--- config.mk ---
export PLATFORM = asap7
export DESIGN_NAME = apu_wb_queue_flat
export DESIGN_NICKNAME = d
export VERILOG_FILES = /design/src/rtl/apu_wb_queue_if.sv /design/src/rtl/apu_wb_queue.sv /design/src/flat_wrapper.sv
export SDC_FILE = /design/constraint.sdc
export NUM_CORES = 1
export LEC_CHECK = 0
export ABC_AREA = 1
export BUFFER_PORTS_ARGS = -buffer_cell BUFx2_ASAP7_75t_R
export CORE_UTILIZATION = 55
export CORNER = TC
export DETAILED_ROUTE_END_ITERATION = 6
export HOLD_SLACK_MARGIN = 2.0
export PLACE_DENSITY = 0.81
export REMOVE_ABC_BUFFERS = 1
export SLEW_MARGIN = 10
export SYNTH_ARGS = -nofsm -noshare
export SYNTH_HDL_FRONTEND = slang
export SYNTH_SLANG_ARGS = --single-unit
--- constraint.sdc ---
# times in ps, capacitances in fF
create_clock -name clk -period 360 [get_ports clk]
set_clock_uncertainty 5 [all_clocks]
set_input_delay 18 -clock clk [delete_from_list [all_inputs] [get_ports clk]]
set_output_delay 18 -clock clk [all_outputs]
set_load 0.5 [all_outputs]
--- src/rtl/apu_wb_queue_if.sv ---
// rtl/apu_wb_queue_if.sv - APU result / register-file write-back bus for apu_wb_queue
interface apu_wb_queue_if #(
    parameter int DEPTH         = 4,
    parameter int data_width    = 32,
    parameter int reg_sel_width = 5
);
    localparam int CW = $clog2(DEPTH + 1);

    logic                     in_valid;
    logic                     in_ready;
    logic [reg_sel_width-1:0] in_sel;
    logic [data_width-1:0]    in_data;
    logic                     rf_wr_req;
    logic                     rf_ack;
    logic [reg_sel_width-1:0] rf_wr_sel;
    logic [data_width-1:0]    rf_wr_data;
    logic [reg_sel_width-1:0] pend_sel;
    logic                     pend_hit;
    logic [CW-1:0]            count;
    logic                     empty;

    modport master (
        output in_valid, in_sel, in_data, rf_ack, pend_sel,
        input  in_ready, rf_wr_req, rf_wr_sel, rf_wr_data, pend_hit, count, empty
    );

    modport slave (
        input  in_valid, in_sel, in_data, rf_ack, pend_sel,
        output in_ready, rf_wr_req, rf_wr_sel, rf_wr_data, pend_hit, count, empty
    );
endinterface

--- src/rtl/apu_wb_queue.sv ---
// rtl/apu_wb_queue.sv - in-order APU write-back queue feeding the register-file APU write port
module apu_wb_queue #(
    parameter int DEPTH         = 4,
    parameter int data_width    = 32,
    parameter int reg_sel_width = 5
) (
    input  logic           clk,
    input  logic           rst,
    apu_wb_queue_if.slave  bus
);
    localparam int PW = (DEPTH > 1) ? $clog2(DEPTH) : 1;
    localparam int CW = $clog2(DEPTH + 1);

    typedef enum logic [1:0] {IDLE, ISSUE, WAIT} state_t;

    logic [reg_sel_width-1:0] mem_sel  [DEPTH];
    logic [data_width-1:0]    mem_data [DEPTH];
    logic [PW-1:0]            head;
    logic [PW-1:0]            tail;
    logic [CW-1:0]            cnt;
    state_t                   state;
    logic                     wr_req;
    logic                     accept;
    logic                     push;
    logic                     pop;
    logic                     hit;
    logic [PW-1:0]            off;

    // Writes to x0 are handshaken but never stored.
    assign accept = bus.in_valid && (cnt < CW'(DEPTH));
    assign push   = accept && (bus.in_sel != '0);
    assign pop    = (state == WAIT) && bus.rf_ack;

    always_ff @(posedge clk) begin
        if (rst) begin
            head <= '0;
            tail <= '0;
            cnt  <= '0;
        end else begin
            if (push) tail <= tail + PW'(1);
            if (pop)  head <= head + PW'(1);
            case ({push, pop})
                2'b10:   cnt <= cnt + CW'(1);
                2'b01:   cnt <= cnt - CW'(1);
                default: cnt <= cnt;
            endcase
        end
    end

    always_ff @(posedge clk) begin
        if (push && !rst) begin
            mem_sel[tail]  <= bus.in_sel;
            mem_data[tail] <= bus.in_data;
        end
    end

    always_ff @(posedge clk) begin
        if (rst) begin
            state  <= IDLE;
            wr_req <= 1'b0;
        end else begin
            case (state)
                IDLE: begin
                    if (cnt != '0) begin
                        state  <= ISSUE;
                        wr_req <= 1'b1;
                    end else begin
                        wr_req <= 1'b0;
                    end
                end
                ISSUE: begin
                    state  <= WAIT;
                    wr_req <= 1'b0;
                end
                WAIT: begin
                    // Entries left after this pop, counting a same-cycle push.
                    if (bus.rf_ack) begin
                        if ((cnt > CW'(1)) || push) begin
                            state  <= ISSUE;
                            wr_req <= 1'b1;
                        end else begin
                            state  <= IDLE;
                            wr_req <= 1'b0;
                        end
                    end else begin
                        wr_req <= 1'b0;
                    end
                end
                default: begin
                    state  <= IDLE;
                    wr_req <= 1'b0;
                end
            endcase
        end
    end

    always_comb begin
        hit = 1'b0;
        off = '0;
        for (int i = 0; i < DEPTH; i++) begin
            off = PW'(i) - head;
            if ((CW'(off) < cnt) && (mem_sel[i] == bus.pend_sel)) hit = 1'b1;
        end
    end

    assign bus.in_ready   = (cnt < CW'(DEPTH));
    assign bus.rf_wr_req  = wr_req;
    assign bus.rf_wr_sel  = mem_sel[head];
    assign bus.rf_wr_data = mem_data[head];
    assign bus.pend_hit   = hit && (bus.pend_sel != '0);
    assign bus.count      = cnt;
    assign bus.empty      = (cnt == '0);
endmodule

--- src/flat_wrapper.sv ---
// flat-port wrapper written by rule: the top's interface ports become plain ports
module apu_wb_queue_flat 
#(
    parameter int DEPTH         = 4,
    parameter int data_width    = 32,
    parameter int reg_sel_width = 5
)
  (clk, rst, bus_in_valid, bus_in_sel, bus_in_data, bus_rf_ack, bus_pend_sel, bus_in_ready, bus_rf_wr_req, bus_rf_wr_sel, bus_rf_wr_data, bus_pend_hit, bus_count, bus_empty);
  apu_wb_queue_if #(.DEPTH(DEPTH), .data_width(data_width), .reg_sel_width(reg_sel_width)) bus_i ();
  input  logic clk;
  input  logic rst;
  input wire logic [$bits(bus_i.in_valid)-1:0] bus_in_valid;
  input wire logic [$bits(bus_i.in_sel)-1:0] bus_in_sel;
  input wire logic [$bits(bus_i.in_data)-1:0] bus_in_data;
  input wire logic [$bits(bus_i.rf_ack)-1:0] bus_rf_ack;
  input wire logic [$bits(bus_i.pend_sel)-1:0] bus_pend_sel;
  output wire logic [$bits(bus_i.in_ready)-1:0] bus_in_ready;
  output wire logic [$bits(bus_i.rf_wr_req)-1:0] bus_rf_wr_req;
  output wire logic [$bits(bus_i.rf_wr_sel)-1:0] bus_rf_wr_sel;
  output wire logic [$bits(bus_i.rf_wr_data)-1:0] bus_rf_wr_data;
  output wire logic [$bits(bus_i.pend_hit)-1:0] bus_pend_hit;
  output wire logic [$bits(bus_i.count)-1:0] bus_count;
  output wire logic [$bits(bus_i.empty)-1:0] bus_empty;
  assign bus_i.in_valid = bus_in_valid;
  assign bus_i.in_sel = bus_in_sel;
  assign bus_i.in_data = bus_in_data;
  assign bus_i.rf_ack = bus_rf_ack;
  assign bus_i.pend_sel = bus_pend_sel;
  assign bus_in_ready = bus_i.in_ready;
  assign bus_rf_wr_req = bus_i.rf_wr_req;
  assign bus_rf_wr_sel = bus_i.rf_wr_sel;
  assign bus_rf_wr_data = bus_i.rf_wr_data;
  assign bus_pend_hit = bus_i.pend_hit;
  assign bus_count = bus_i.count;
  assign bus_empty = bus_i.empty;
  apu_wb_queue #(.DEPTH(DEPTH), .data_width(data_width), .reg_sel_width(reg_sel_width)) u_core (.clk(clk), .rst(rst), .bus(bus_i));
endmodule
==> metrics.txt, run 1 <==
outcome complete, but fails checks; failing checks negative setup slack; Die Area 264 sq um; Post-Place Setup Slack 63.6 ps; Max transition margin 0.432; later-pin clock latency in the skew report 87 ps; CP delay by family, top simple AND/OR/NAND/NOR gates; ranking of synthesized cells by area DFFHQNx1 42%, NAND2x1 15%, OA21x2 14%; Cell Area, Synth 112 sq um; PD cells 14400 mW/mm^2; # setup viols final 1; FF+latch count, synth 160; Avg Vias per Cell 6.69; Syn Inst Count 823; area growth from synthesis to layout 20.6%; R2R cell count 9; cell taking the most area after synthesis DFFHQNx1; crit end category flip-flop; Tot GR Track Use 0.0942; Placement Rows 52; Slew @ Worst Pin 182 ps; antenna cells 0; Setup WS post-layout -1.10 ps; Nets 1098; RSZ-0062 raised after global routing false; clk root buf BUFx4; gpl congestion 0.554; final worst path period share 1.00; first-pass GRT wire length 3.30 mm; initial detailed-routing violation count 113; Worst VDD drop 0.00526 V; maximum clock insertion buffer count 2; CTS tree done; Yosys top cell area share 0.418; vias in the first global route 7477; drt wl/cell 1.72 um; Chip Width 16.3 um; First-pass DRT Iterations 2; core area 199 sq um; hold_ws 5.07 ps; final hold vios 0; Netlist cell types 23; Startpoint Class flip-flop; # IOs 90; Worst path max stage delay 68 ps; Num Clock Sinks 160; CP Class reg2reg; DRT antenna net count 0; Slew Viols, Final 0; CTS buffer count 17; CP bufs+invs 3; Detail Placement HPWL 1.17 mm; peak fanout along the critical path 74; critical path required time 427 ps; WL M2 812 um; Util after Layout 0.676; routed wl M4 169 um; Critical Path Stages 9; asr flop ratio synth 0; register area share after synthesis 0.418; count leader, synth NAND2x1; crit path time final 361 ps; I/O Buffers 89; Most used DFF post-synth DFFHQNx1; Hold Crit Class in2reg; H-Tree Level Count 4; Initial Utilization 0.560; CP max stage cell DFFHQNx1; gr ovfl total 0; Fill cells 1001; CP Cell Sequence AND2x2 > INVx1 > AOI21x1 > AND2x2 > NAND2x1 > BUFx10 > NAND2x1 > OA21x2 > BUFx2; total number of vias 7822; WHS Path Cells 5; Clock Pin Slew Worst Setup and Hold Paths 17 ps; warnings from Yosys 1; proportion of layout cells with a drive suffix above 1 0.467; largest net degree at the start of global routing 75; arrival time worst endpoint 429 ps; total wire length 2.01 mm; M3 wire len 979 um; synth cell count leaders 188 x NAND2x1, 160 x DFFHQNx1, 155 x AO21x1; fmax 2770 MHz; Die H 16.3 um; DRC 0; max cap viols 0; Mapped Avg Cell Area 0.136 sq um; Leak 0.122 uW
-- worst reg2reg max path: stages, from the launching register on --
cell,delay [ps]
DFFHQNx1,68
AND2x2,29
INVx1,11
AOI21x1,25
AND2x2,31
NAND2x1,12
BUFx10,33
NAND2x1,88
OA21x2,27
BUFx2,19
-- cells by family (layout without fill, tap and decap cells) --
| group | after synthesis | in the layout | synth area share |
|---|---|---|---|
| AOI/OAI and AO/OA | 323 | 323 | 0.277 |
| xor gates and xnor gates | 20 | 20 | 0.0287 |
| buffers and inverters | 73 | 315 | 0.0719 |
| DFF | 160 | 160 | 0.418 |
| and+or+nand+nor | 247 | 247 | 0.205 |
-- layout by cell type, fill, tap and decap left out, types with 3 or more instances in the layout --
cell type and n:
XOR2x2 5, XNOR2x2 15, NOR2x1 21, NAND2x2 12
AO21x1 155, AND2x2 8, BUFx24 3, BUFx2 256
BUFx6f 5, NAND3x1 4, DFFHQNx1 159, OR3x1 4
INVx1 13, NOR2x2 3, BUFx10 23, BUFx3 3
OA21x2 151, AND3x1 5, NAND2x1 188, OAI21x1 6
AOI21x1 11
-- cell type report --
type | count | area (sq um) | share of cell area
inverter | 15 | 0.685 | 0.00508
clock buffer | 24 | 5.50 | 0.0408
clock inverter | 8 | 1.47 | 0.0109
multi-input combinational | 590 | 57.0 | 0.423
tap | 104 | 3.03 | 0.0225
sequential | 160 | 46.7 | 0.346
timing repair buffer | 268 | 20.4 | 0.151
-- path summary, 6_finish.rpt --
check / startpoint / to / slack, ps
worst min register to register: u_core.mem_data[3][16] / u_core.mem_data[3][16] / 60
worst max-delay path: u_core.bus.count[2] / u_core.mem_data[0][23] / -1
worst min-delay path: rst / u_core.bus.count[1] / 5
worst max register to register: u_core.bus.count[2] / u_core.mem_data[0][23] / -1
-- metrics by stage --
step	power, uW	setup TNS (ps)	cells	instance area, sq um
floorplan	1250	-18738	765	104
global placement	1330	0	968	115
detailed placement	1330	0	968	115
CTS	1930	0	1158	134
global route	1990	0	1169	135
finish	1930	-1.10	1169	135
-- sequential cells by signal (all words and copies together) (netlist names), named ones only --
register	flops
u_core.bus.count	3
u_core.bus.rf_wr_req	1
u_core.head	2
u_core.mem_data	128
u_core.mem_sel	20
u_core.state	2
u_core.tail	2
-- metal layers --
metal,vias up,part of all wire,global-route usage
M7,-,0,0
M6,0,0,0
M5,0,0.022,0.0210
M4,60,0.084,0.0307
M3,349,0.49,0.193
M2,4209,0.40,0.214
M1,3204,-,-
-- power breakdown --
| part | switching (uW) | leakage, uW | total, uW | internal [uW] |
|---|---|---|---|---|
| clock | 223 | 0.00946 | 560 | 337 |
| combinational | 181 | 0.0767 | 519 | 339 |
| sequential | 101 | 0.0359 | 855 | 754 |
| total | 504 | 0.122 | 1930 | 1430 |
-- what timing repair did --
action                                 4_1_cts  5_1_grt
setup buffers                                0        2
endpoints found under the hold margin      160       20
setup endpoints to repair                   28       38
gates resized for setup                      1        5
hold buffers                               158        9
Power figures use the tool's default switching activity.
==> inputs of run 2 (changes only) <==
--- a/config.mk
+++ b/config.mk
@@ -5,7 +5,6 @@
 export SDC_FILE = /design/constraint.sdc
 export NUM_CORES = 1
 export LEC_CHECK = 0
-export ABC_AREA = 1
 export BUFFER_PORTS_ARGS = -buffer_cell BUFx2_ASAP7_75t_R
 export CORE_UTILIZATION = 55
 export CORNER = TC
==> run 2 against run 1 <==
The flow now finishes without violations; global-route usage about the same; register-to-register slack improved by 54 ps; wire length hardly changed; first-iteration DRC count is 69% higher; clock-buffer cell count decreased by 1; flip-flop and latch count unchanged; clock power is 11% lower.
==> metrics.txt, run 2 <==
outcome complete, no violations; total number of vias 7864 (+0.54%); hold path endpoint u_core.mem_data[1][2]; post-route cell area 134 sq um (-0.54%); Most used DFF post-synth DFFHQNx1; DRT antenna net count 0 (unchanged); Slew Viols, Final 0 (unchanged); final hold vios 0 (unchanged); R2R Setup Slk 53 ps (+54 ps); vias in the first global route 7450 (-0.36%); Slew @ Worst Pin 128 ps (-53.4 ps); P_int 1680 uW (+17%); DRC 0 (unchanged); Comb pwr share 0.322 (+0.054); Yosys top cell area share 0.410 (-0.00728); proportion of layout cells with a drive suffix above 1 0.455 (-0.0120); Die Area 268 sq um (+1.6%); Startpoint Class flip-flop; maximum clock insertion buffer count 2 (unchanged); Reg-to-Reg End u_core.mem_data[1][8]; warnings from Yosys 1 (unchanged); fmax 2850 MHz (+2.9%); most frequent cells in the layout 245 x BUFx2, 185 x NOR2x1, 158 x DFFHQNx1; Cell Area, Synth 114 sq um (+1.8%); most common cell after layout, fill and taps aside BUFx2; later-pin clock latency in the skew report 84 ps (-3 ps); FF+latch count, synth 160 (unchanged); min-delay src bus_in_data[2]; gr ovfl total 0 (unchanged); total wire length 2.01 mm (about the same); Avg Vias per Cell 6.52 (-2.5%); PD cells 17200 mW/mm^2 (+20%); crit end category output port; Tot Pwr 2310 uW (+19%); Largest register FFs 128 (unchanged); I/O Buffers 89 (unchanged); asr flop ratio synth 0 (unchanged); Detail Placement HPWL 1.23 mm (+4.9%); CP Class reg2out; Netlist cell types 29 (+26%); arrival time worst endpoint 328 ps (-101 ps); R2R cell count 7 (-2); H-Tree Level Count 4 (unchanged); synth cell count leaders 185 x NOR2x1, 160 x DFFHQNx1, 122 x AO21x2; core area 201 sq um (+0.76%); largest net degree at the start of global routing 62 (-17%); drt wl/cell 1.66 um (-3.1%); peak fanout along the critical path 61 (-18%); crit path time final 351 ps (-10.3 ps); Placed Area 117 sq um (+1.2%); Initial Utilization 0.566 (+0.00564); area growth from synthesis to layout 17.9%; Flop pwr share 0.461 (+0.019); final worst path period share 0.975 (-0.0285); gpl congestion 0.554 (about the same); Critical R2R Launch u_core.bus.count[2]; Placement Rows 52 (unchanged); Max transition margin 0.599 (+0.167); max cap viols 0 (unchanged); first-pass GRT wire length 3.31 mm (+0.27%); Switching Power 630 uW (+25%); CTS buffer count 17 (unchanged); CTS tree done; # IOs 90 (unchanged); initial detailed-routing violation count 191 (+69%); # setup viols final 0 (-1); Die H 16.4 um (+0.78%); Num Clock Sinks 160 (unchanged); cell taking the most area after synthesis DFFHQNx1; Leak 0.116 uW (-5.0%); clock power share 0.217 (-0.073); Tot GR Track Use 0.0938 (-0.000416); Chip Width 16.4 um (+0.78%); Clock Pin Slew Worst Setup and Hold Paths 16 ps (about the same); critical path required time 337 ps (-90 ps); Syn Inst Count 871 (+5.8%); Fill cells 1007 (+0.60%); ranking of synthesized cells by area DFFHQNx1 41%, NOR2x1 14%, AO21x2 11%; count leader, synth NOR2x1; antenna cells 0 (unchanged); register area share after synthesis 0.410 (-0.00728); Mapped Avg Cell Area 0.131 sq um (-3.8%); Sw Ratio 0.273 (+0.0122); Nets 1136 (+3.5%); Biggest register u_core.mem_data; First-pass DRT Iterations 4 (+2); clk root buf BUFx4; Hold Crit Class in2reg; Worst VDD drop 0.00521 V (-0.99%); WHS Path Cells 5 (unchanged); RSZ-0062 raised after global routing false; hold_ws 6.78 ps (+1.72 ps)
run 2: power by group through the flow:
stage               clock network (uW)  logic (uW)  registers [uW]
finish                             501         744            1060
global route                       521         785            1080
CTS                                506         745            1060
detailed placement                   0         667            1080
global placement                     0         660            1080
floorplan                            0         557            1070
run 2: per-stage QoR:
step | setup slack (ps) | util | TNS (ps) | cells
2_1_floorplan | -307 | - | -11614 | 810
3_3_place_gp | 78.1 | 0.581 | 0 | 1018
3_5_place_dp | 73.8 | 0.581 | 0 | 1018
4_1_cts | 2.18 | 0.666 | 0 | 1204
5_1_grt | 0.427 | 0.667 | 0 | 1206
6_report | 9.17 | 0.667 | 0 | 1206
run 2: final cells by class:
cell class,instances,area [sq um],area share
Tap cell,104,3.03,0.0226
Timing Repair Buffer,261,19.8,0.148
Sequential cell,160,46.7,0.348
Clock buffer,23,4.84,0.0361
Inverter,86,3.78,0.0282
Multi-Input combinational cell,564,54.9,0.410
Clock inverter,8,0.962,0.00718
run 2: cell families (layout without fill, tap and decap cells):
logic type	count (synthesis)	count (layout)	synth area share
AND/OR/NAND/NOR	261	261	0.205
buffers and inverters	147	378	0.107
flip-flops	160	160	0.410
XOR/XNOR	26	26	0.0368
AO/OA/AOI/OAI	277	277	0.242
run 2: what timing repair did:
action,CTS,global route
hold endpoints to repair,160,0
setup endpoints to repair,0,23
hold buffers,155,0
resized for setup,0,2
setup buffers,0,2
run 2: metal layers:
metal | GRT usage | wire length (um)
M6 | 0 | 0
M4 | 0.0255 | 156
M3 | 0.190 | 985
M7 | 0 | 0
M5 | 0.0279 | 60
M2 | 0.213 | 803
run 2: worst max path at each step:
stage | from | end | slack, ps
2_1_floorplan | flip-flop | bus_rf_wr_data[23] | -307
5_1_grt | u_core.bus.count[2] | bus_pend_hit | 0.4
3_3_place_gp | bus_in_sel[4] | u_core.mem_data[2][14] | 78
3_5_place_dp | bus_in_sel[4] | u_core.mem_data[3][13] | 74
6_report | flip-flop | bus_rf_wr_data[14] | 9
4_1_cts | flip-flop | bus_rf_wr_data[14] | 2
run 2: worst max-delay path: stages (launching register included):
cell and delay (ps):
DFFHQNx3 80, BUFx10 42, OA211x2 54, AO21x1 24, BUFx2 20
==> inputs of run 3 (changes only) <==
--- a/config.mk
+++ b/config.mk
@@ -5,12 +5,12 @@
 export SDC_FILE = /design/constraint.sdc
 export NUM_CORES = 1
 export LEC_CHECK = 0
-export BUFFER_PORTS_ARGS = -buffer_cell BUFx2_ASAP7_75t_R
 export CORE_UTILIZATION = 55
 export CORNER = TC
 export DETAILED_ROUTE_END_ITERATION = 6
+export DONT_BUFFER_PORTS = 1
 export HOLD_SLACK_MARGIN = 2.0
-export PLACE_DENSITY = 0.81
+export PLACE_DENSITY = 0.77
 export REMOVE_ABC_BUFFERS = 1
 export SLEW_MARGIN = 10
 export SYNTH_ARGS = -nofsm -noshare
==> run 3 against run 2 <==
The flow now finishes with violations (negative setup slack); flip-flop and latch count is the same; cell count shrank 1.1%; fmax down 4.8%; sequential power is essentially flat; critical path depth is 1 lower; highest routed layer unchanged.
==> metrics.txt, run 3 (synthesis gave the netlist of run 2 again) <==
outcome complete, but fails checks; failing checks negative setup slack; core area 201 sq um (unchanged); Startpoint Class flip-flop; Die H 16.4 um (unchanged); routed wl M4 179 um (+15%); CP Class reg2out; gpl congestion 0.545 (-1.7%); area growth from synthesis to layout 17.2%; Post-Place Setup Slack 83.5 ps (+9.66 ps); Die Area 268 sq um (unchanged); setup TNS -36.8 ps (-36.8 ps); Num Clock Sinks 160 (unchanged); Max transition margin 0.402 (-0.198); proportion of layout cells with a drive suffix above 1 0.446 (-0.00835); Nets 1122 (-1.2%); initial detailed-routing violation count 201 (+5.2%); I/O Buffers 0 (-100%); R2R cell count 7 (unchanged); Hold Crit Class in2reg; # setup viols final 6 (+6); Worst VDD drop 0.00555 V (+6.6%); Worst path max stage delay 71 ps (-9 ps); fmax 2710 MHz (-4.8%); most frequent cells in the layout 234 x BUFx2, 185 x NOR2x1, 159 x DFFHQNx1; critical path required time 337 ps (about the same); Setup WS post-layout -8.34 ps (-17.5 ps); Clock Pin Slew Worst Setup and Hold Paths 17 ps (about the same); maximum clock insertion buffer count 2 (unchanged); largest net degree at the start of global routing 97 (+56%); crit end category output port; total wire length 2.07 mm (+3.4%); peak fanout along the critical path 96 (+57%); most common cell after layout, fill and taps aside BUFx2; Chip Width 16.4 um (unchanged); hold_ws 5.32 ps (-1.46 ps); Post-Place Cells 928 (-8.8%); final hold vios 0 (unchanged); crit path capture bus_rf_wr_data[14]; Tot GR Track Use 0.0934 (-0.000348); total number of vias 7784 (-1.0%); Critical R2R Launch u_core.bus.count[2]; WL M2 832 um (+3.6%); CP delay by family, top compound AO/OA/AOI/OAI gates; post-CTS sizing 0 (unchanged); Critical Path Stages 3 (-1); M3 wire len 1.01 mm (+2.0%); CTS tree done; Avg Vias per Cell 6.52 (about the same); first-pass GRT wire length 3.27 mm (-1.2%); Placement Rows 52 (unchanged); Reg-to-Reg End u_core.mem_data[1][11]; crit path time final 368 ps (+17.5 ps); CP bufs+invs 1 (-1); antenna cells 0 (unchanged); final non-filler cell total 1193 (-1.1%); Initial Utilization 0.566 (unchanged); gr ovfl total 0 (unchanged); Slew Viols, Final 0 (unchanged); DRC 0 (unchanged); arrival time worst endpoint 345 ps (+18 ps); final worst path period share 1.02 (+0.0486); Slew @ Worst Pin 191 ps (+63.2 ps); Largest register FFs 128 (unchanged); Leak 0.114 uW (-1.6%); R2R Setup Slk 45 ps (-8 ps); Biggest register u_core.mem_data; CTS buffer count 17 (unchanged); clk root buf BUFx4; post-CTS repair timing setup buffer count 0 (unchanged); later-pin clock latency in the skew report 84 ps (about the same); DRT antenna net count 0 (unchanged); CP Cell Sequence BUFx10 > OA211x2 > AO21x1; H-Tree Level Count 4 (unchanged); top sig layer M5; CP max stage cell DFFHQNx3; Detail Placement HPWL 1.17 mm (-5.0%); PD cells 17300 mW/mm^2 (+0.52%); # IOs 90 (unchanged); vias in the first global route 7139 (-4.2%); First-pass DRT Iterations 4 (unchanged); max cap viols 0 (unchanged); drt wl/cell 1.74 um (+4.5%)
## run 3: changes by cell type in the layout (fill, tap and decap cells not counted), sizes merged
cell     previous run  this run
INV                93        94
CKINVDC             1         3
BUF               284       268
## run 3: per-stage QoR
stage	utilization	instance area, sq um	total power, uW
5_1_grt	0.663	133	2380
4_1_cts	0.649	130	2290
3_5_place_dp	0.548	110	1680
2_1_floorplan	-	105	1630
6_report	0.663	133	2310
3_3_place_gp	0.548	110	1680
## run 3: how the worst min path moves through the flow
stage | startpoint | end | slack, ps | depth (start not counted)
floorplan | rst | u_core.state[1] | 10 | 1
global placement | rst | u_core.state[1] | 11 | 1
detailed placement | rst | u_core.state[1] | 11 | 1
CTS | bus_in_data[23] | u_core.mem_data[3][23] | -66 | 1
global route | bus_in_sel[1] | u_core.tail[1] | 2 | 4
finish | bus_in_sel[1] | u_core.tail[1] | 5 | 4
## run 3: report_power, final
part	total [uW]	switching [uW]	internal, uW
Sequential	1060	174	890
Combinational	743	249	494
Clock	501	220	281
Total	2310	643	1660
## run 3: layer usage
layer,vias to the layer above,global-route usage
M3,337,0.188
M4,70,0.0319
M1,3253,-
M7,-,0
M6,0,0
M5,0,0.0234
M2,4124,0.212
## run 3: layout make-up
| cell class | instances | area, sq um |
|---|---|---|
| Fill cell | 1048 | 67.6 |
| Multi-Input combinational cell | 564 | 54.9 |
| Sequential cell | 160 | 46.7 |
| Timing Repair Buffer | 247 | 18.7 |
| Clock buffer | 21 | 4.52 |
| Inverter | 86 | 3.76 |
| Tap cell | 104 | 3.03 |
| Clock inverter | 11 | 1.69 |
## run 3: worst reg2reg max path, stage by stage (launching register included)
cell	delay, ps
DFFHQNx1	56
AND2x2	27
AND2x4	26
AND4x2	41
BUFx6f	39
NOR2x1	67
AO21x2	30
BUFx2	20
## run 3: repair_timing
item | CTS | global route
setup endpoints to repair | 0 | 0
endpoints found under the hold margin | 160 | 40
hold buffers | 194 | 39
